<file path="src/rtl/arm_controller.sv">
// Control unit for a single-cycle ARMv4 subset core (data-processing, LDR/STR, B).
// Decodes Instr[31:12] into datapath controls and holds NZCV for conditional execution.
module arm_controller (
   input  logic        clk,
   input  logic        reset,
   input  logic [31:12] Instr,
   input  logic [3:0]  ALUFlags,
   output logic [1:0]  RegSrc,
   output logic        RegWrite,
   output logic [1:0]  ImmSrc,
   output logic        ALUSrc,
   output logic [1:0]  ALUControl,
   output logic        MemWrite,
   output logic        MemtoReg,
   output logic        PCSrc
);

   localparam int unsigned COND_W  = 4;
   localparam int unsigned OP_W    = 2;
   localparam int unsigned FUNCT_W = 6;

   logic [COND_W-1:0]  cond;
   logic [OP_W-1:0]    op;
   logic [FUNCT_W-1:0] funct;
   logic [3:0]         rd;
   logic [3:0]         cmd;
   logic [3:0]         unused_rn;

   logic       regw;
   logic       memw;
   logic       branch;
   logic       aluop;
   logic       nowrite;
   logic [1:0] flagw;
   logic [1:0] flagwrite;
   logic       pcs;
   logic       condex;

   logic [1:0] nz;
   logic [1:0] cv;
   logic       flag_n;
   logic       flag_z;
   logic       flag_c;
   logic       flag_v;

   assign cond      = Instr[31:28];
   assign op        = Instr[27:26];
   assign funct     = Instr[25:20];
   assign rd        = Instr[15:12];
   assign cmd       = funct[4:1];
   // Rn is consumed by the datapath register file, not by control.
   assign unused_rn = Instr[19:16];

   // Main decoder: instruction class to datapath selects and raw enables.
   always_comb begin
      RegSrc   = 2'b00;
      ImmSrc   = 2'b00;
      ALUSrc   = 1'b0;
      MemtoReg = 1'b0;
      regw     = 1'b0;
      memw     = 1'b0;
      branch   = 1'b0;
      aluop    = 1'b0;
      case (op)
         2'b00: begin
            ALUSrc = funct[5];
            regw   = 1'b1;
            aluop  = 1'b1;
         end
         2'b01: begin
            ImmSrc = 2'b01;
            ALUSrc = 1'b1;
            if (funct[0]) begin
               MemtoReg = 1'b1;
               regw     = 1'b1;
            end else begin
               RegSrc = 2'b10;
               memw   = 1'b1;
            end
         end
         2'b10: begin
            RegSrc = 2'b01;
            ImmSrc = 2'b10;
            ALUSrc = 1'b1;
            branch = 1'b1;
         end
         default: ;
      endcase
   end

   // ALU decoder: operation select and which flag groups the S bit may update.
   always_comb begin
      ALUControl = 2'b00;
      nowrite    = 1'b0;
      flagw      = 2'b00;
      if (aluop) begin
         case (cmd)
            4'b0100: ALUControl = 2'b00;
            4'b0010: ALUControl = 2'b01;
            4'b0000: ALUControl = 2'b10;
            4'b1100: ALUControl = 2'b11;
            4'b1010: begin
               ALUControl = 2'b01;
               nowrite    = 1'b1;
            end
            default: ALUControl = 2'b00;
         endcase
         flagw[1] = funct[0];
         flagw[0] = funct[0] & ~ALUControl[1];
      end
   end

   assign pcs = ((rd == 4'b1111) & regw) | branch;

   assign flag_n = nz[1];
   assign flag_z = nz[0];
   assign flag_c = cv[1];
   assign flag_v = cv[0];

   // Condition evaluation against the stored flags.
   always_comb begin
      condex = 1'b0;
      case (cond)
         4'b0000: condex = flag_z;
         4'b0001: condex = ~flag_z;
         4'b0010: condex = flag_c;
         4'b0011: condex = ~flag_c;
         4'b0100: condex = flag_n;
         4'b0101: condex = ~flag_n;
         4'b0110: condex = flag_v;
         4'b0111: condex = ~flag_v;
         4'b1000: condex = flag_c & ~flag_z;
         4'b1001: condex = ~flag_c | flag_z;
         4'b1010: condex = (flag_n == flag_v);
         4'b1011: condex = (flag_n != flag_v);
         4'b1100: condex = ~flag_z & (flag_n == flag_v);
         4'b1101: condex = flag_z | (flag_n != flag_v);
         default: condex = 1'b1;
      endcase
   end

   assign flagwrite = flagw & {condex, condex};

   // Flag state; updates land after the edge so an instruction never sees its own result.
   always_ff @(posedge clk or posedge reset) begin
      if (reset) begin
         nz <= 2'b00;
         cv <= 2'b00;
      end else begin
         if (flagwrite[1]) nz <= ALUFlags[3:2];
         if (flagwrite[0]) cv <= ALUFlags[1:0];
      end
   end

   assign RegWrite = regw & condex & ~nowrite;
   assign MemWrite = memw & condex;
   assign PCSrc    = pcs & condex;

endmodule

</file>
<file path="config.mk">
export PLATFORM = ihp-sg13g2
export DESIGN_NAME = arm_controller
export DESIGN_NICKNAME = d
export VERILOG_FILES = /design/src/rtl/arm_controller.sv
export SDC_FILE = /design/constraint.sdc
export NUM_CORES = 1
export LEC_CHECK = 0
export BUFFER_PORTS_ARGS = -buffer_cell sg13g2_buf_4
export CORE_AREA = 20 20 83 86
export DETAILED_ROUTE_END_ITERATION = 7
export DIE_AREA = 0 0 103 106
export PLACE_DENSITY_LB_ADDON = 0.3
export SLEW_MARGIN = 10
export SYNTH_ARGS = -nofsm -noshare
export SYNTH_HDL_FRONTEND = slang
export SYNTH_SLANG_ARGS = --single-unit
</file>
<file path="constraint.sdc">
create_clock -name clk -period 2.42 [get_ports clk]
set_input_delay 0.121 -clock clk [delete_from_list [all_inputs] [get_ports clk]]
set_output_delay 0.121 -clock clk [all_outputs]
set_load 0.01 [all_outputs]
</file>
<file path="ihp-sg13g2_excerpts/config.mk">
# Excerpt of ihp-sg13g2/config.mk
# A value set with ?= is a default, which the design's own settings replace.
export DONT_USE_CELLS += \
sg13g2_lgcp_1 \
sg13g2_sighold \
sg13g2_slgcp_1 \
sg13g2_dfrbp_2
export CORE_MARGIN ?= 17.5
export PLACE_DENSITY ?= 0.65
export MIN_ROUTING_LAYER    ?= Metal2
export MAX_ROUTING_LAYER    ?= Metal5
</file>
<file path="ihp-sg13g2_excerpts/tech.lef">
# Excerpt of ihp-sg13g2/lef/sg13g2_tech.lef
LAYER Metal2
  TYPE ROUTING ;
  DIRECTION VERTICAL ;
  PITCH 0.48 ;
  WIDTH 0.20 ;
END Metal2
LAYER Metal3
  TYPE ROUTING ;
  DIRECTION HORIZONTAL ;
  PITCH 0.42 ;
  WIDTH 0.20 ;
END Metal3
LAYER Metal4
  TYPE ROUTING ;
  DIRECTION VERTICAL ;
  PITCH 0.48 ;
  WIDTH 0.20 ;
END Metal4
LAYER Metal5
  TYPE ROUTING ;
  DIRECTION HORIZONTAL ;
  PITCH 0.42 ;
  WIDTH 0.20 ;
END Metal5
# Excerpt of ihp-sg13g2/lef/sg13g2_stdcell.lef
SITE CoreSite
  CLASS CORE ;
  SIZE 0.48 BY 3.78 ;
END CoreSite
</file>
<file path="ihp-sg13g2_excerpts/setRC.tcl">
# Excerpt of ihp-sg13g2/setRC.tcl
# kohm/um and pF/um, for estimates until the routed wires are extracted.
set_layer_rc -layer Metal2 -resistance 2.53519E-03 -capacitance 1.69121E-04
set_layer_rc -layer Metal3 -resistance 1.54329E-03 -capacitance 1.82832E-04
set_layer_rc -layer Metal4 -resistance 6.31424E-04 -capacitance 1.66454E-04
set_layer_rc -layer Metal5 -resistance 6.84051E-04 -capacitance 8.57431E-05
set_wire_rc -signal -resistance 2.07259E-03 -capacitance 1.73072E-04
set_wire_rc -clock -resistance 2.48603E-03 -capacitance 1.44812E-04
</file>
<file path="ihp-sg13g2_excerpts/cells.lib">
/* Parts of the Liberty data used for synthesis and timing (excerpt, values as in the source). It
   holds, for a selection of cell families, the type with the most total area after synthesis of the
   first run. It also covers part of the worst setup path after layout of the first run. Some of
   that path's arcs have their delay table, with only the index points near the path's slews and
   loads. Where several tables fit an arc's edges, the slowest sets its delay; tables that set no
   delay on this path are left out. Further tables are examples, with their first few index points
   only. Everything else is left out. */
/* ihp-sg13g2/lib/sg13g2_stdcell_typ_1p20V_25C.lib */
library (sg13g2_stdcell_typ_1p20V_25C) {
  delay_model : table_lookup;
  capacitive_load_unit (1,pf);
  leakage_power_unit : "1pW";
  time_unit : "1ns";
  voltage_unit : "1V";
  nom_temperature : 25;
  nom_voltage : 1.2;
  operating_conditions (sg13g2_stdcell_typ_1p20V_25C) {
    process : 1;
    temperature : 25;
    voltage : 1.2;
  }
  power_lut_template (POWER_7x7ds1) {
    variable_1 : input_transition_time;
    variable_2 : total_output_net_capacitance;
  }
  lu_table_template (TIMING_DELAY_7x7ds1) {
    variable_1 : input_net_transition;
    variable_2 : total_output_net_capacitance;
  }
  power_lut_template (passive_POWER_7x1ds1) {
    variable_1 : input_transition_time;
  }
  cell (sg13g2_a21o_1) {
    area : 12.7008;
    pin (X) {
      direction : "output";
      function : "((A1*A2)+B1)";
      timing () {
        related_pin : "A2";
        timing_sense : positive_unate;
        timing_type : combinational;
        when : "!B1";
        cell_rise (TIMING_DELAY_7x7ds1) {
          index_1 ("0.0186, 0.0966");
          index_2 ("0.001, 0.0234");
          values ( \
            "0.0846909, 0.155278", \
            "0.117911, 0.188922" \
          );
        }
      }
    }
    pin (A1) {
      direction : "input";
      capacitance : 0.00271758;
    }
    pin (A2) {
      direction : "input";
      capacitance : 0.00280734;
    }
    pin (B1) {
      direction : "input";
      capacitance : 0.00263163;
    }
  }
  cell (sg13g2_a21oi_1) {
    area : 9.072;
    cell_leakage_power : 114.477;
    pin (Y) {
      direction : "output";
      function : "!((A1*A2)+B1)";
    }
    pin (A1) {
      direction : "input";
      capacitance : 0.00301392;
    }
    pin (A2) {
      direction : "input";
      capacitance : 0.00304949;
    }
    pin (B1) {
      direction : "input";
      capacitance : 0.00287829;
    }
  }
  cell (sg13g2_and4_2) {
    area : 16.3296;
    pin (X) {
      direction : "output";
      function : "(A*B*C*D)";
      timing () {
        related_pin : "C";
        timing_sense : positive_unate;
        timing_type : combinational;
        cell_rise (TIMING_DELAY_7x7ds1) {
          index_1 ("0.0186, 0.0966, 0.174");
          index_2 ("0.001, 0.0468");
          values ( \
            "0.164102, 0.26281", \
            "0.193103, 0.292539", \
            "0.216531, 0.317117" \
          );
        }
      }
    }
    pin (A) {
      direction : "input";
      capacitance : 0.00237367;
    }
    pin (B) {
      direction : "input";
      capacitance : 0.00249258;
    }
    pin (C) {
      direction : "input";
      capacitance : 0.00249039;
    }
    pin (D) {
      direction : "input";
      capacitance : 0.0024971;
    }
  }
  cell (sg13g2_dfrbpq_1) {
    area : 48.9888;
    cell_leakage_power : 510.516;
    pin (Q) {
      direction : "output";
      function : "IQ";
      timing () {
        related_pin : "CLK";
        timing_sense : non_unate;
        timing_type : rising_edge;
        cell_rise (TIMING_DELAY_7x7ds1) {
          index_1 ("0.0186, 0.0966, 0.174");
          index_2 ("0.001, 0.0234");
          values ( \
            "0.156312, 0.221556", \
            "0.193883, 0.259702", \
            "0.219552, 0.28525" \
          );
        }
      }
    }
    pin (CLK) {
      direction : "input";
      capacitance : 0.00276968;
      internal_power () {
        rise_power (passive_POWER_7x1ds1) {
          index_1 ("0.0186, 0.0966");
          values ( \
            "0.0110468, 0.0106605" \
          );
        }
      }
    }
    pin (D) {
      direction : "input";
      capacitance : 0.00141962;
    }
    pin (RESET_B) {
      direction : "input";
      capacitance : 0.00508666;
    }
    ff (IQ,IQN) {
      clear : "RESET_B'";
      clocked_on : "CLK";
      next_state : "D";
    }
  }
  cell (sg13g2_mux2_1) {
    area : 18.144;
    cell_leakage_power : 246.339;
    pin (X) {
      direction : "output";
      function : "(!S*A0)+(S*A1)";
      timing () {
        related_pin : "A0";
        timing_sense : positive_unate;
        timing_type : combinational;
        cell_rise (TIMING_DELAY_7x7ds1) {
          index_1 ("0.0966, 0.174");
          index_2 ("0.001, 0.0234");
          values ( \
            "0.112718, 0.182556", \
            "0.136505, 0.207222" \
          );
        }
      }
      internal_power () {
        related_pin : "S";
        rise_power (POWER_7x7ds1) {
          index_1 ("0.0186, 0.0966, 0.174");
          index_2 ("0.001, 0.0234");
          values ( \
            "0.00907677, 0.00945737", \
            "0.00898543, 0.00934673", \
            "0.00895423, 0.00924473" \
          );
        }
      }
    }
    pin (A0) {
      direction : "input";
      capacitance : 0.00278055;
    }
    pin (A1) {
      direction : "input";
      capacitance : 0.00288461;
    }
    pin (S) {
      direction : "input";
      capacitance : 0.00505031;
    }
  }
  cell (sg13g2_mux2_2) {
    area : 19.9584;
    pin (X) {
      direction : "output";
      function : "(!S*A0)+(S*A1)";
      timing () {
        related_pin : "S";
        timing_sense : negative_unate;
        timing_type : combinational;
        when : "(A0 * !A1)";
        cell_fall (TIMING_DELAY_7x7ds1) {
          index_1 ("0.0186, 0.0966");
          index_2 ("0.001, 0.0468");
          values ( \
            "0.15996, 0.238554", \
            "0.193317, 0.272163" \
          );
        }
      }
    }
    pin (A0) {
      direction : "input";
      capacitance : 0.00277208;
    }
    pin (A1) {
      direction : "input";
      capacitance : 0.00287527;
    }
    pin (S) {
      direction : "input";
      capacitance : 0.00504218;
    }
  }
  cell (sg13g2_nand2_1) {
    area : 7.2576;
    cell_leakage_power : 81.2456;
    pin (Y) {
      direction : "output";
      function : "!(A*B)";
    }
    pin (A) {
      direction : "input";
      capacitance : 0.00288593;
    }
    pin (B) {
      direction : "input";
      capacitance : 0.00297812;
    }
  }
  cell (sg13g2_or2_2) {
    area : 10.8864;
    pin (X) {
      direction : "output";
      function : "(A+B)";
      timing () {
        related_pin : "A";
        timing_sense : positive_unate;
        timing_type : combinational;
        cell_rise (TIMING_DELAY_7x7ds1) {
          index_1 ("0.0186, 0.0966");
          index_2 ("0.001, 0.0468");
          values ( \
            "0.0665774, 0.138187", \
            "0.108122, 0.1805" \
          );
        }
      }
    }
    pin (A) {
      direction : "input";
      capacitance : 0.00245609;
    }
    pin (B) {
      direction : "input";
      capacitance : 0.00228363;
    }
  }
  cell (sg13g2_xnor2_1) {
    area : 14.5152;
    pin (Y) {
      direction : "output";
      function : "!(A^B)";
      timing () {
        related_pin : "A";
        timing_sense : non_unate;
        timing_type : combinational;
        cell_rise (TIMING_DELAY_7x7ds1) {
          index_1 ("0.0186, 0.0966");
          index_2 ("0.001, 0.0234");
          values ( \
            "0.0543961, 0.186415", \
            "0.0819378, 0.218583" \
          );
        }
      }
    }
    pin (A) {
      direction : "input";
      capacitance : 0.00562179;
    }
    pin (B) {
      direction : "input";
      capacitance : 0.00508831;
    }
  }
  cell (sg13g2_xor2_1) {
    area : 14.5152;
    cell_leakage_power : 184.817;
    pin (X) {
      direction : "output";
      function : "(A^B)";
    }
    pin (A) {
      direction : "input";
      capacitance : 0.00574527;
    }
    pin (B) {
      direction : "input";
      capacitance : 0.00513561;
    }
  }
}
</file>
# After elaboration in Yosys (flattened, before gate mapping)
# Index checks and enable logic that the tools add are counted.
[op_classes]
multipliers = 0
n_eq_ne = 21
order_cmp = 0
n_shift = 0
mux = 18
n_reduce_logical = 5
bitwise = 18
add_sub_neg = 0
div = 0
[ops]
columns = ["operator", "n"]
rows = [
  ["$eq A4 B4 Y1 const B", 9],
  ["$eq A4 B3 Y1 const B", 4],
  ["$pmux W1 S14", 1],
  ["$eq A4 B2 Y1 const B", 3],
  ["$and A1 B1 Y1", 8],
  ["$logic_not A4 Y1", 2],
  ["$mux W1", 8],
  ["$mux W2", 4],
  ["$pmux W2 S2", 2],
  ["$not A1 Y1", 6],
  ["$pmux W2 S3", 1],
  ["$eq A4 B1 Y1 const B", 1],
  ["$pmux W1 S2", 2],
  ["$reduce_or A2 Y1", 2],
  ["$or A1 B1 Y1", 3],
  ["$and A2 B2 Y2", 1],
  ["$eq A2 B1 Y1 const B", 1],
  ["$eq A2 B2 Y1 const B", 1],
  ["$logic_not A2 Y1", 1],
  ["$eq A1 B1 Y1", 1],
  ["$ne A1 B1 Y1", 1],
]
[totals]
ramBits = 0
out_inout_bits = 11
elab_cells = 64
latch_bits = 0
regBits = 4
rom_bits = 0
input_bits = 26
n_memories = 0

# Depth between registers and ports, before layout
# Gate-level depths: netlist of the first run.
[logic_depth]
ltp_word = 8
ltp_mapped = 6
depth_no_buf = 6

# Worst setup path after synthesis of the first run
# Ideal clock, no wire load.
[synth_path]
path_type = "register -> register"
from = "register nz[1]"
to = "register nz[1]"
slack_ns = 1.312
setup_time_ns = 0.123
path_buffers = 0
period_less_slack_ns = 1.108
arrival_time_ns = 0.985
required_time_ns = 2.297
stages_incl_launch_ff = 7
cell_sequence = "dfrbpq_1 -> xnor2_1 -> mux2_1 -> a21o_1 -> and4_2 -> or2_2 -> mux2_2"
[synth_between]
elab_chain_cells = 4
word_cells_on_any_way = 7
cone_classes = "eq/ne: 2; mux: 1; bitwise: 4"
[synth_rtl]
columns = ["element", "line_no", "source"]
rows = [
  ["start, declared", "39", "logic [1:0] nz;"],
  ["start signal, assigned", "150", "if (flagwrite[1]) nz <= ALUFlags[3:2];"],
  ["$ne A1 B1 Y1 / $eq A1 B1 Y1 (equally long branches)", "-", ""],
  ["$or A1 B1 Y1 / $and A1 B1 Y1 (equally long branches)", "137, 136", ""],
  ["$pmux W1 S14 (*)", "123", "case (cond)"],
  ["$and A2 B2 Y2 (*)", "142", "assign flagwrite = flagw & {condex, condex};"],
]
# Mark *: on every way between the ends. The rest lies on a longest branch, timed or not.
# A chain may end at the register's enable or synchronous reset.

# Final worst setup path of the first run
# Ends and elaborated chain as after synthesis.

# Use of the excerpt's cells after synthesis of the first run
[synth_cell_usage]
columns = ["lib_cell", "n", "total_area_um2"]
rows = [
  ["dfrbpq_1", 4, 196.0],
  ["mux2_1", 6, 108.9],
  ["xor2_1", 3, 43.5],
  ["a21oi_1", 4, 36.3],
  ["nand2_1", 5, 36.3],
  ["xnor2_1", 2, 29.0],
  ["a21o_1", 2, 25.4],
  ["mux2_2", 1, 20.0],
  ["and4_2", 1, 16.3],
  ["or2_2", 1, 10.9],
  ["other types (13)", 29, 250.3],
  ["all cells", 58, 772.9],
]

# Worst setup path after layout of the first run, arc by arc
# Loads are pin plus wire capacitance. Wire resistance can move a delay away from a plain table lookup.
[layout_launch]
path_type = "register -> register"
launch_clk_at_ns = 0.1321
[layout_path_arcs]
columns = ["lib_cell", "arc", "edge_in_out", "wire_delay_in_ns", "input_transition_ns", "fanout", "output_load_pF", "arc_delay_ns"]
rows = [
  ["dfrbpq_1", "CLK->Q", "rise->rise", 0.0000, 0.0277, 3, 0.0170, 0.2072],
  ["xnor2_1", "A->Y", "rise->rise", 0.0002, 0.0769, 2, 0.0111, 0.1362],
  ["mux2_1", "A0->X", "rise->rise", 0.0001, 0.1216, 2, 0.0080, 0.1424],
  ["a21o_1", "A2->X", "rise->rise", 0.0000, 0.0502, 1, 0.0041, 0.1080],
  ["and4_2", "C->X", "rise->rise", 0.0000, 0.0323, 5, 0.0210, 0.2122],
  ["or2_2", "A->X", "rise->rise", 0.0003, 0.0753, 2, 0.0131, 0.1158],
  ["mux2_2", "S->X", "rise->fall", 0.0001, 0.0408, 1, 0.0026, 0.1722],
]
[layout_capture]
arrival_time_ns = 1.2269
required_time_ns = 2.4354
slack_ns = 1.2085

==> results of run 1 <==
[stage by stage]
step           std cells  util, %
2_1_floorplan         58        -
3_3_place_gp          89    32.60
3_5_place_dp          89    32.60
4_1_cts               92    33.32
5_1_grt               92    33.32
6_report              92    33.32
[power by group]
group | internal [mW] | switching, mW | total (mW)
combinational | 0.0879 | 0.0512 | 0.139
clock | 0.0241 | 0.0147 | 0.0390
sequential | 0.134 | 0.0177 | 0.152
total | 0.246 | 0.0836 | 0.330
[layer usage]
metal | vias up | share of wire, %
Metal5 | - | 0
Metal4 | 0 | 0
Metal3 | 0 | 46
Metal2 | 192 | 54
Metal1 | 270 | -
[synthesized netlist by cell type]
master / count
o21ai_1: 2
nor2b_1: 2
a22oi_1: 1
nand2b_1: 3
and4_2: 1
a21oi_1: 4
or3_1: 1
xor2_1: 3
nor3_1: 4
nor2_1: 4
or2_2: 1
nand3_1: 1
xnor2_1: 2
a21o_1: 2
mux2_1: 6
and4_1: 1
nand3b_1: 2
buf_1: 1
and2_1: 1
mux2_2: 1
dfrbpq_1: 4
inv_1: 6
nand2_1: 5
[registers in the layout (all words and copies together), names as in the netlist]
name  flops
cv        2
nz        2
[final timing paths]
| check | from | endpoint | slack (ns) | cells after the start |
|---|---|---|---|---|
| worst max-delay path | nz[1]$_DFFE_PP0P_ | nz[1]$_DFFE_PP0P_ | 1.21 | 6 |
| worst min-delay path | ALUFlags[2] | nz[0]$_DFFE_PP0P_ | 0.18 | 2 |
| worst max register to register | nz[1]$_DFFE_PP0P_ | nz[1]$_DFFE_PP0P_ | 1.21 | 6 |
| worst min register to register | nz[0]$_DFFE_PP0P_ | nz[0]$_DFFE_PP0P_ | 0.34 | 1 |
| max in group asynchronous | reset | cv[0]$_DFFE_PP0P_ | 2.15 | 2 |
| min in group asynchronous | reset | nz[0]$_DFFE_PP0P_ | 0.25 | 2 |
[cells by family (layout without fill, tap and decap cells)]
group	after synthesis	after routing	synth area share, %
XOR/XNOR	5	5	9.390
AND/OR/NAND/NOR	26	26	31.69
AO/OA/AOI/OAI	9	9	11.73
buffers and inverters	7	41	5.165
multiplexers	7	7	16.67
flip-flops	4	4	25.35
[layout make-up]
| type | instances | area (um2) |
|---|---|---|
| Timing Repair Buffer | 32 | 464.5 |
| Clock buffer | 3 | 27.22 |
| Multi-Input combinational cell | 47 | 537.1 |
| Inverter | 6 | 32.66 |
| Sequential cell | 4 | 196.0 |
| Fill cell | 247 | 2517 |
[worst max-delay path, cell delays in order (launching register included)]
cell and delay [ns]:
dfrbpq_1 0.21, xnor2_1 0.14, mux2_1 0.14, a21o_1 0.11, and4_2 0.21, or2_2 0.12
mux2_2 0.17
==> tab_implementation.tex, run 1 <==
\begin{tabular}{lr}
\hline
Metric & Value \\
\hline
\multicolumn{2}{l}{\textbf{Critical path}} \\
Critical path type & flop to flop \\
CP Data Required Time & 2.44 ns \\
Nature of the critical path startpoint & flop \\
Worst Path Max Fanout & 5 \\
Data arrival time of the critical path & 1.23 ns \\
Worst Setup End Kind & flop \\
\multicolumn{2}{l}{\textbf{STA}} \\
Setup WS post-layout & around 1.2 ns \\
Final period utilization & 50.06\% \\
Number of max-fanout violations in the final report & 0 \\
Total negative slack & 0 ns \\
Tightest Pin Transition & 0.1459 ns \\
Final setup violation count & 0 \\
Final hold vios & 0 \\
Number of pins exceeding their max-slew limit in the final report & 0 \\
Maximum operating frequency & around 830 MHz \\
Worst max-slew margin expressed relative to the limit & a little over nine tenths \\
Final-layout worst hold slack & 0.1780 ns \\
Final critical-path required period & 1.212 ns \\
Final Skew & approximately 0.00053 ns \\
RSZ-0062 raised after global routing & false \\
\multicolumn{2}{l}{\textbf{Finish}} \\
Cell area after layout & 0.001257 mm2 \\
Highest-count cells in the layout ignoring fill and taps & buf\_4 (32), inv\_1 (6), mux2\_1 (6), nand2\_1 (5) \\
Proportion of layout cells with a drive suffix above 1 & 41.30\% \\
Area overhead of the layout relative to synthesis & 62.68\% \\
Leading cell type in the layout, fill and taps excluded & buf\_4 \\
Number of nets in the layout & between 100 and 150 \\
Count of antenna diodes in the layout & 0 \\
\multicolumn{2}{l}{\textbf{Clock network}} \\
Cell at the root of the clock tree & buf\_2 \\
Post-CTS Setup Inserts & 0 \\
Total clock buffers created by CTS & 3 \\
Number of resized instances in the post-cts repair step & 0 \\
CTS tree & done \\
Maximum buffer depth of the clock tree & 2 \\
Hold buffer count at CTS & 0 \\
Clock-pin slew on the worst setup and hold paths & roughly 0.03 ns \\
Clock network latency to the later pin of the worst-skew pair & 0.13 ns \\
Total clock sinks & 4 \\
Number of H-tree levels & 1 \\
\multicolumn{2}{l}{\textbf{Status}} \\
Status & complete, no violations \\
\multicolumn{2}{l}{\textbf{Detailed routing}} \\
DR pass1 iterations & 2 \\
Metal4 routed wirelength & 0 um \\
Detail-routed net length per standard cell & 22.86 um \\
Number of nets with antenna violations after detailed routing & 0 \\
Iter 0 DRT Violations & 18 \\
Metal3 wire length & 965 um \\
Via-per-instance ratio & 5.022 \\
DRC violation count after routing & 0 \\
Final WL & between 2000 and 2500 um \\
Via count & about 460 \\
Detailed-routing wirelength on Metal2 & 1137 um \\
\multicolumn{2}{l}{\textbf{GRT}} \\
Number of antenna violations at the first check in global routing & 0 \\
Metal3 track utilization from global routing & 4.510\% \\
Maximum number of pins on one net before global-route repair & 8 \\
Total overflow reported by the global router & 0 \\
Busiest metal layer after global routing & Metal2 \\
Number of global-route vias before repair & between 500 and 600 \\
Global-route wire length before repair & between 3000 and 4000 um \\
Metal4 Track Usage GR & 0\% \\
GRT Resource Usage Total & 3.005\% \\
GR Util Metal2 & 8.046\% \\
\multicolumn{2}{l}{\textbf{Power}} \\
Power consumption & 0.3301 mW \\
Worst vdd rail ir drop & 0.7455 mV \\
Static leakage & 167.6 nW \\
PD cells & 262.5 mW/mm2 \\
\multicolumn{2}{l}{\textbf{Logic synthesis}} \\
Post-synthesis sequential element count & 4 \\
Syn avg cell area & around 13 um2 \\
Share of synthesized area occupied by flip-flops and latches & 25.35\% \\
Netlist area before placement & slightly below 800 um2 \\
Unique cell type count in the Yosys netlist & 23 \\
Syn Inst Count & 58 \\
Area contributors post-synth & dfrbpq\_1 (25\%), mux2\_1 (14\%), xor2\_1 (5.6\%) \\
Cell type with the largest total area after synthesis & dfrbpq\_1 \\
Portion of synthesized cell area occupied by the leading cell type & 25.35\% \\
Count of warnings emitted by yosys & 1 \\
Number of nets in the synthesized netlist & 84 \\
\multicolumn{2}{l}{\textbf{Floorplanning}} \\
Total Die Area & 0.01092 mm2 \\
CORE AREA & 0.003774 mm2 \\
Starting density of the core & 20.48\% \\
Die Height & 106 um \\
Die Span X & 103 um \\
Placement Rows & 16 \\
Tap Cells & 0 \\
Ports placed on the boundary & 37 \\
\multicolumn{2}{l}{\textbf{Placed design}} \\
Number of I/O port buffers & 32 \\
Post-detail-place hpwl & 1895 um \\
Placed inst area & 0.001230 mm2 \\
Pre-CTS setup slack & 1.192 ns \\
Final weighted congestion in routability-driven placement & approximately 0.57 \\
\multicolumn{2}{l}{\textbf{Min path}} \\
Worst min-delay path class & input pin to flop \\
\multicolumn{2}{l}{\textbf{Run}} \\
Maxcap violations & 0 \\
\hline
\end{tabular}
(Power assumes the default switching activity.)
==> run 2, diff against run 1 <==
clock period = 1 ns   (was 2.42 ns; I/O delays follow)
==> tab_implementation.tex, run 2 (synthesized netlist as in run 1, its figures left out) <==
\begin{tabular}{lr}
\hline
Metric & Value \\
\hline
\multicolumn{2}{l}{\textbf{Finish}} \\
Proportion of layout cells with a drive suffix above 1 & 43.14\% (was 41.30\%) \\
Count of antenna diodes in the layout & 0 (unchanged) \\
Number of standard cells in the layout, taps in and fillers out & 102 (was 92) \\
Area overhead of the layout relative to synthesis & 77.70\% (was 62.68\%) \\
Number of nets in the layout & 129 (was 120) \\
Leading cell type in the layout, fill and taps excluded & buf\_4 (unchanged) \\
Utilization after layout & 36.39\% (was 33.32\%) \\
Filler Cell Count & 247 (unchanged) \\
Highest-count cells in the layout ignoring fill and taps & buf\_4 (31), buf\_1 (9), inv\_1 (6), mux2\_1 (6), nand2\_1 (5) (was buf\_4 (32), inv\_1 (6), mux2\_1 (6), nand2\_1 (5)) \\
Largest regs & cv x2, nz x2 (unchanged) \\
\multicolumn{2}{l}{\textbf{Critical path}} \\
Critical path type & flop to flop (unchanged) \\
Crit path from & nz[1]\$\_DFFE\_PP0P\_ (unchanged) \\
Worst Path Max Fanout & 3 (was 5) \\
Length in cells of the worst reg-to-reg path & 6 (unchanged) \\
Delay of the slowest cell on the worst path & 0.20 ns (was 0.21 ns) \\
Critical R2R Launch & nz[1]\$\_DFFE\_PP0P\_ (unchanged) \\
Data arrival time of the critical path & 1.17 ns (was 1.23 ns) \\
Critical path capture point & nz[1]\$\_DFFE\_PP0P\_ (unchanged) \\
Cell chain of the critical path & xnor2\_1, mux2\_1, a21o\_1, and4\_2, or2\_2, mux2\_2 (unchanged) \\
RR Endpoint & nz[1]\$\_DFFE\_PP0P\_ (unchanged) \\
Register-to-register path setup slack & -0.15 ns (was 1.21 ns) \\
Worst Setup End Kind & flop (unchanged) \\
Cell with the largest stage delay on the worst path & dfrbpq\_2 (was dfrbpq\_1) \\
Nature of the critical path startpoint & flop (unchanged) \\
CP Data Required Time & 1.01 ns (was 2.44 ns) \\
\multicolumn{2}{l}{\textbf{Clock network}} \\
CTS tree & done (unchanged) \\
Number of H-tree levels & 1 (unchanged) \\
Total clock buffers created by CTS & 3 (unchanged) \\
Maximum buffer depth of the clock tree & 2 (unchanged) \\
Cell at the root of the clock tree & buf\_2 (unchanged) \\
Hold buffer count at CTS & 0 (unchanged) \\
Clock network latency to the later pin of the worst-skew pair & 0.13 ns (about the same) \\
Total clock sinks & 4 (unchanged) \\
Clock-pin slew on the worst setup and hold paths & 0.03 ns (about the same) \\
\multicolumn{2}{l}{\textbf{Detailed routing}} \\
Metal4 routed wirelength & 3 um (was 0 um) \\
Iter 0 DRT Violations & 22 (was 18) \\
Via-per-instance ratio & 4.833 (was 5.022) \\
DRC violation count after routing & 0 (unchanged) \\
Via count & 493 (was 462) \\
Detail-routed net length per standard cell & 22.55 um (was 22.86 um) \\
Detailed-routing wirelength on Metal2 & 1137 um (unchanged) \\
Final WL & 2300 um (was 2103 um) \\
Metal3 wire length & 1159 um (was 965 um) \\
Number of nets with antenna violations after detailed routing & 0 (unchanged) \\
DR pass1 iterations & 2 (unchanged) \\
\multicolumn{2}{l}{\textbf{STA}} \\
Number of pins exceeding their max-slew limit in the final report & 0 (unchanged) \\
Setup WS post-layout & -0.1522 ns (was 1.209 ns) \\
Tightest Pin Transition & 0.1489 ns (was 0.1459 ns) \\
Final critical-path required period & 1.152 ns (was 1.212 ns) \\
Maximum operating frequency & 867.9 MHz (was 825.4 MHz) \\
Final period utilization & 115.2\% (was 50.06\%) \\
Final Skew & 0.004979 ns (was 0.0005292 ns) \\
Worst max-slew margin expressed relative to the limit & 94.06\% (was 94.18\%) \\
Final hold vios & 0 (unchanged) \\
RSZ-0062 raised after global routing & true (was false) \\
Final setup violation count & 7 (was 0) \\
Number of max-fanout violations in the final report & 0 (unchanged) \\
\multicolumn{2}{l}{\textbf{Placed design}} \\
Placed Instances & 97 (was 89) \\
Number of I/O port buffers & 32 (unchanged) \\
Final weighted congestion in routability-driven placement & 0.5999 (was 0.5715) \\
Post-detail-place hpwl & 2030 um (was 1895 um) \\
\multicolumn{2}{l}{\textbf{GRT}} \\
Maximum number of pins on one net before global-route repair & 8 (unchanged) \\
Total overflow reported by the global router & 0 (unchanged) \\
Number of antenna violations at the first check in global routing & 0 (unchanged) \\
Global-route wire length before repair & 3693 um (was 3348 um) \\
GRT Resource Usage Total & 3.217\% (was 3.005\%) \\
Number of global-route vias before repair & 585 (was 510) \\
\multicolumn{2}{l}{\textbf{Floorplanning}} \\
Ports placed on the boundary & 37 (unchanged) \\
Total Die Area & 0.01092 mm2 (unchanged) \\
Die Span X & 103 um (unchanged) \\
Tap Cells & 0 (unchanged) \\
Placement Rows & 16 (unchanged) \\
Starting density of the core & 20.48\% (unchanged) \\
CORE AREA & 0.003774 mm2 (unchanged) \\
Die Height & 106 um (unchanged) \\
\multicolumn{2}{l}{\textbf{Power}} \\
Static leakage & 161.4 nW (was 167.6 nW) \\
PD cells & 674.1 mW/mm2 (was 262.5 mW/mm2) \\
Worst vdd rail ir drop & 3.608 mV (was 0.7455 mV) \\
Power consumption & 0.9259 mW (was 0.3301 mW) \\
\multicolumn{2}{l}{\textbf{Status}} \\
Status & finished, violations left (was complete, no violations) \\
Violated checks & negative setup slack \\
\multicolumn{2}{l}{\textbf{Run}} \\
Maxcap violations & 0 (unchanged) \\
\multicolumn{2}{l}{\textbf{Min path}} \\
Worst min-delay path class & input pin to flop (unchanged) \\
\hline
\end{tabular}
## run 2: changes by cell type in the layout (fill, tap and decap cells not counted)
cell / previous run / this run
a21oi_2: 0 / 2
nor2b_2: 0 / 1
dfrbpq_2: 0 / 2
a21oi_1: 4 / 2
buf_1: 0 / 9
buf_8: 0 / 2
nor2b_1: 2 / 1
dfrbpq_1: 4 / 2
buf_4: 32 / 31
## run 2: cell type report
type	instances	area, um2	share of cell area (%)
clock buffers	4	34.47	2.510
flip-flops and latches	4	199.6	14.53
multi-input cells	47	551.6	40.16
inverters	6	32.66	2.378
repair buffers	41	555.2	40.42
## run 2: worst min-delay path by stage
stage                            from           endpoint  slack, ns  depth (start not counted)
after CTS                 ALUFlags[1]  cv[1]$_DFFE_PP0P_       0.11                          2
after global routing      ALUFlags[1]  cv[1]$_DFFE_PP0P_       0.11                          2
final                     ALUFlags[1]  cv[1]$_DFFE_PP0P_       0.11                          2
after detailed placement  ALUFlags[0]  cv[0]$_DFFE_PP0P_       0.25                          2
after global placement    ALUFlags[0]  cv[0]$_DFFE_PP0P_       0.25                          2
after floorplan             Instr[26]          ImmSrc[1]       0.14                          1
## run 2: routing by layer
layer | part of all wire, % | track usage [%]
Metal2 | 49 | 7.724
Metal3 | 50 | 5.464
Metal4 | 0.13 | 0
Metal5 | 0 | 0
## run 2: through the flow
step           area (um2)  setup WS (ns)  TNS [ns]  hold slack, ns
2_1_floorplan       774.7       -0.08353   -0.2927          0.1398
3_3_place_gp         1290       -0.09420   -0.3655          0.2473
3_5_place_dp         1290        -0.1243   -0.5148          0.2483
4_1_cts              1361        -0.1355   -0.8933          0.1066
5_1_grt              1374        -0.2350    -1.536          0.1061
6_report             1374        -0.1522   -0.9990          0.1075
## run 2: what timing repair did
| action | CTS | global route |
|---|---|---|
| setup endpoints to repair | 7 | 7 |
| cloned | 0 | 0 |
| endpoints found under the hold margin | 0 | 0 |
| pin swaps | 2 | 2 |
| resized for setup | 5 | 2 |
| setup buffers | 1 | 0 |
## run 2: power breakdown
part	switching [mW]	internal [mW]	total, mW
clock network	0.0379	0.0696	0.108
registers	0.0341	0.332	0.366
logic	0.169	0.283	0.452
## run 2: critical path, delay by kind of cell, from the launching register on
family / cells / cell delay [ns]
mux: 2 / 0.32
simple gates: 2 / 0.28
flops: 1 / 0.20
xor+xnor: 1 / 0.13
compound gates: 1 / 0.11
==> run 3, diff against run 2 <==
ABC_AREA = 1   (was unset)
PLACE_DENSITY = 0.49   (was unset)
PLACE_DENSITY_LB_ADDON = unset   (was 0.3)
==> tab_implementation.tex, run 3 <==
\begin{tabular}{lr}
\hline
Metric & Value \\
\hline
\multicolumn{2}{l}{\textbf{Logic synthesis}} \\
Top cells by instance count after synthesis & nand2\_1 (22), inv\_1 (17), nand3\_1 (10) (was inv\_1 (6), mux2\_1 (6), nand2\_1 (5)) \\
Share of synthesized area occupied by flip-flops and latches & 22.50\% (was 25.35\%) \\
Cell type with the largest total area after synthesis & dfrbpq\_1 (unchanged) \\
Post-synth top flop & dfrbpq\_1 (unchanged) \\
Area contributors post-synth & dfrbpq\_1 (23\%), nand2\_1 (18\%), inv\_1 (11\%) (was dfrbpq\_1 (25\%), mux2\_1 (14\%), xor2\_1 (5.6\%)) \\
Leading cell type by number of instances after synthesis & nand2\_1 \\
Portion of synthesized cell area occupied by the leading cell type & 22.50\% (was 25.35\%) \\
Netlist area before placement & 870.9 um2 (was 772.9 um2) \\
Syn avg cell area & 9.897 um2 (was 13.33 um2) \\
Post-synthesis sequential element count & 4 (unchanged) \\
Number of nets in the synthesized netlist & 114 (was 84) \\
Unique cell type count in the Yosys netlist & 22 (was 23) \\
Syn Inst Count & 88 (was 58) \\
Count of warnings emitted by yosys & 1 (unchanged) \\
\multicolumn{2}{l}{\textbf{STA}} \\
Final period utilization & 107.9\% (was 115.2\%) \\
Maximum operating frequency & 926.9 MHz (was 867.9 MHz) \\
Final Skew & 0.0009046 ns (was 0.004979 ns) \\
RSZ-0062 raised after global routing & true (unchanged) \\
Final hold vios & 0 (unchanged) \\
Number of pins exceeding their max-slew limit in the final report & 0 (unchanged) \\
Worst max-slew margin expressed relative to the limit & 92.38\% (was 94.06\%) \\
Final critical-path required period & 1.079 ns (was 1.152 ns) \\
Tightest Pin Transition & 0.1911 ns (was 0.1489 ns) \\
Number of max-fanout violations in the final report & 0 (unchanged) \\
Setup WS post-layout & -0.07888 ns (was -0.1522 ns) \\
Final setup violation count & 7 (unchanged) \\
\multicolumn{2}{l}{\textbf{Clock network}} \\
Clock-pin slew on the worst setup and hold paths & 0.03 ns (about the same) \\
Total clock sinks & 4 (unchanged) \\
CTS tree & done (unchanged) \\
Total clock buffers created by CTS & 3 (unchanged) \\
Number of H-tree levels & 1 (unchanged) \\
Cell at the root of the clock tree & buf\_2 (unchanged) \\
Maximum buffer depth of the clock tree & 2 (unchanged) \\
Clock network latency to the later pin of the worst-skew pair & 0.14 ns (was 0.13 ns) \\
\multicolumn{2}{l}{\textbf{Power}} \\
Net switching power & 0.2028 mW (was 0.2413 mW) \\
Comb pwr share & 40.9\% (was 48.8\%) \\
Sequential fraction of design power & 44.7\% (was 39.6\%) \\
Net switching fraction of the power & 29.37\% (was 26.06\%) \\
Internal power contribution & 0.4874 mW (was 0.6844 mW) \\
Worst vdd rail ir drop & 6.259 mV (was 3.608 mV) \\
Part of the total power dissipated in the clock network & 14.4\% (was 11.6\%) \\
Static leakage & 150.5 nW (was 161.4 nW) \\
PD cells & 476.1 mW/mm2 (was 674.1 mW/mm2) \\
\multicolumn{2}{l}{\textbf{Finish}} \\
Area of the multi-input gates & 577.0 um2 (was 551.6 um2) \\
Highest-count cells in the layout ignoring fill and taps & buf\_4 (31), nand2\_1 (18), inv\_1 (16), nand3\_1 (10) (was buf\_4 (31), buf\_1 (9), inv\_1 (6), mux2\_1 (6), nand2\_1 (5)) \\
Number of nets in the layout & 158 (was 129) \\
Leading cell type in the layout, fill and taps excluded & buf\_4 (unchanged) \\
Largest regs & cv x2, nz x2 (unchanged) \\
Area taken by flip-flops and latches & 199.6 um2 (unchanged) \\
Proportion of layout cells with a drive suffix above 1 & 40.00\% (was 43.14\%) \\
Utilization after layout & 38.41\% (was 36.39\%) \\
Filler Cell Count & 272 (was 247) \\
Count of antenna diodes in the layout & 0 (unchanged) \\
Area overhead of the layout relative to synthesis & 66.46\% (was 77.70\%) \\
\multicolumn{2}{l}{\textbf{Critical path}} \\
Critical path type & flop to output port (was flop to flop) \\
Worst Path Max Fanout & 5 (was 3) \\
Data arrival time of the critical path & 1.03 ns (was 1.17 ns) \\
Worst Setup End Kind & output port (was flop) \\
CP Data Required Time & 0.95 ns (was 1.01 ns) \\
Nature of the critical path startpoint & flop (unchanged) \\
\multicolumn{2}{l}{\textbf{Detailed routing}} \\
Number of nets with antenna violations after detailed routing & 0 (unchanged) \\
Uppermost layer routed & Metal3 (was Metal4) \\
Metal4 routed wirelength & 0 um (was 3 um) \\
Detailed-routing wirelength on Metal2 & 1396 um (was 1137 um) \\
Metal3 wire length & 1100 um (was 1159 um) \\
Final WL & 2496 um (was 2300 um) \\
Via count & 629 (was 493) \\
DRC violation count after routing & 0 (unchanged) \\
Detail-routed net length per standard cell & 19.20 um (was 22.55 um) \\
Iter 0 DRT Violations & 25 (was 22) \\
Via-per-instance ratio & 4.838 (was 4.833) \\
DR pass1 iterations & 2 (unchanged) \\
\multicolumn{2}{l}{\textbf{Status}} \\
Status & finished, violations left (unchanged) \\
Violated checks & negative setup slack (unchanged) \\
\multicolumn{2}{l}{\textbf{Floorplanning}} \\
Tap Cells & 0 (unchanged) \\
Die Height & 106 um (unchanged) \\
Ports placed on the boundary & 37 (unchanged) \\
Placement Rows & 16 (unchanged) \\
CORE AREA & 0.003774 mm2 (unchanged) \\
Total Die Area & 0.01092 mm2 (unchanged) \\
Die Span X & 103 um (unchanged) \\
Starting density of the core & 23.08\% (was 20.48\%) \\
\multicolumn{2}{l}{\textbf{GRT}} \\
Maximum number of pins on one net before global-route repair & 6 (was 8) \\
Number of global-route vias before repair & 682 (was 585) \\
Total overflow reported by the global router & 0 (unchanged) \\
GRT Resource Usage Total & 3.449\% (was 3.217\%) \\
Global-route wire length before repair & 4104 um (was 3693 um) \\
Number of antenna violations at the first check in global routing & 0 (unchanged) \\
\multicolumn{2}{l}{\textbf{Placed design}} \\
Number of I/O port buffers & 32 (unchanged) \\
Post-detail-place hpwl & 2170 um (was 2030 um) \\
Final weighted congestion in routability-driven placement & 0.5661 (was 0.5999) \\
Pre-CTS setup slack & -0.04495 ns (was -0.1243 ns) \\
\multicolumn{2}{l}{\textbf{Min path}} \\
Worst min-delay path class & input pin to flop (unchanged) \\
\multicolumn{2}{l}{\textbf{Run}} \\
Maxcap violations & 0 (unchanged) \\
\hline
\end{tabular}
## run 3: cell count changes in the layout (fill, tap and decap cells not counted), moves of 3 or more
cell     previous run  this run
nand2_1             5        18
nand4_1             0         3
nand3_1             1        10
nand2_2             0         8
inv_1               6        16
mux2_1              6         0
nor2_1              4         8
nor3_1              4         1
## run 3: final cells by class
cell class	count	share of cell area, %
multi-input cells	64	39.80
inverters	19	7.760
flip-flops and latches	4	13.77
clock buffers	3	1.877
repair buffers	40	36.80
## run 3: worst paths after layout
| path | start | slack, ns | to | cells after the start |
|---|---|---|---|---|
| max | cv[0]$_DFFE_PP0P_ | -0.08 | MemWrite | 10 |
| min | ALUFlags[3] | 0.08 | nz[1]$_DFFE_PP0P_ | 3 |
| max reg2reg | cv[0]$_DFFE_PP0P_ | -0.06 | cv[1]$_DFFE_PP0P_ | 11 |
| min reg2reg | cv[1]$_DFFE_PP0P_ | 0.37 | cv[1]$_DFFE_PP0P_ | 3 |
| max in group asynchronous | reset | 0.79 | cv[1]$_DFFE_PP0P_ | 2 |
| min in group asynchronous | reset | 0.19 | nz[1]$_DFFE_PP0P_ | 2 |
## run 3: power groups by stage
stage          clock network (mW)  logic [mW]  registers [mW]
2_1_floorplan                   0       0.135           0.296
3_3_place_gp                    0       0.260           0.304
3_5_place_dp                    0       0.260           0.303
4_1_cts                     0.102       0.276           0.308
5_1_grt                     0.118       0.322           0.314
6_report                   0.0993       0.282           0.308
## run 3: cell families after synthesis
logic type | after synthesis | synth area share, %
AOI/OAI and AO/OA | 7 | 7.496
xor gates and xnor gates | 1 | 1.667
buffers and inverters | 20 | 13.54
DFF | 4 | 22.50
and+or+nand+nor | 56 | 54.79
## run 3: worst max-delay path, cell delays in order (launching register included)
cell and delay [ns]:
dfrbpq_2 0.22, xor2_1 0.11, nand2_1 0.07, nand2_1 0.05, nand2_1 0.05, nand3_1 0.05, nand2_2 0.06, nand2_2 0.05
buf_1 0.07, and2_1 0.08, buf_4 0.09
## run 3: timing repair
item,CTS,global route
hold buffers,0,0
gates resized for setup,6,3
setup endpoints to repair,7,7
setup buffers,1,0
pin swaps,1,1
## run 3: metal layers
layer	track usage (%)	vias to the layer above
Metal1	-	361
Metal5	0	-
Metal3	5.530	0
Metal2	8.736	268
Metal4	0	0
## run 3: per-stage QoR
| stage | total power, mW | area (um2) | hold WS (ns) | std cells | setup TNS [ns] |
|---|---|---|---|---|---|
| 2_1_floorplan | 0.4309 | 870.9 | 0.1428 | 88 | 0 |
| 3_3_place_gp | 0.5635 | 1379 | 0.2229 | 126 | -0.2165 |
| 3_5_place_dp | 0.5634 | 1379 | 0.2220 | 126 | -0.1844 |
| 4_1_cts | 0.6860 | 1439 | 0.07901 | 130 | -0.4611 |
| 5_1_grt | 0.7543 | 1450 | 0.06797 | 130 | -1.322 |
| 6_report | 0.6903 | 1450 | 0.08367 | 130 | -0.4243 |
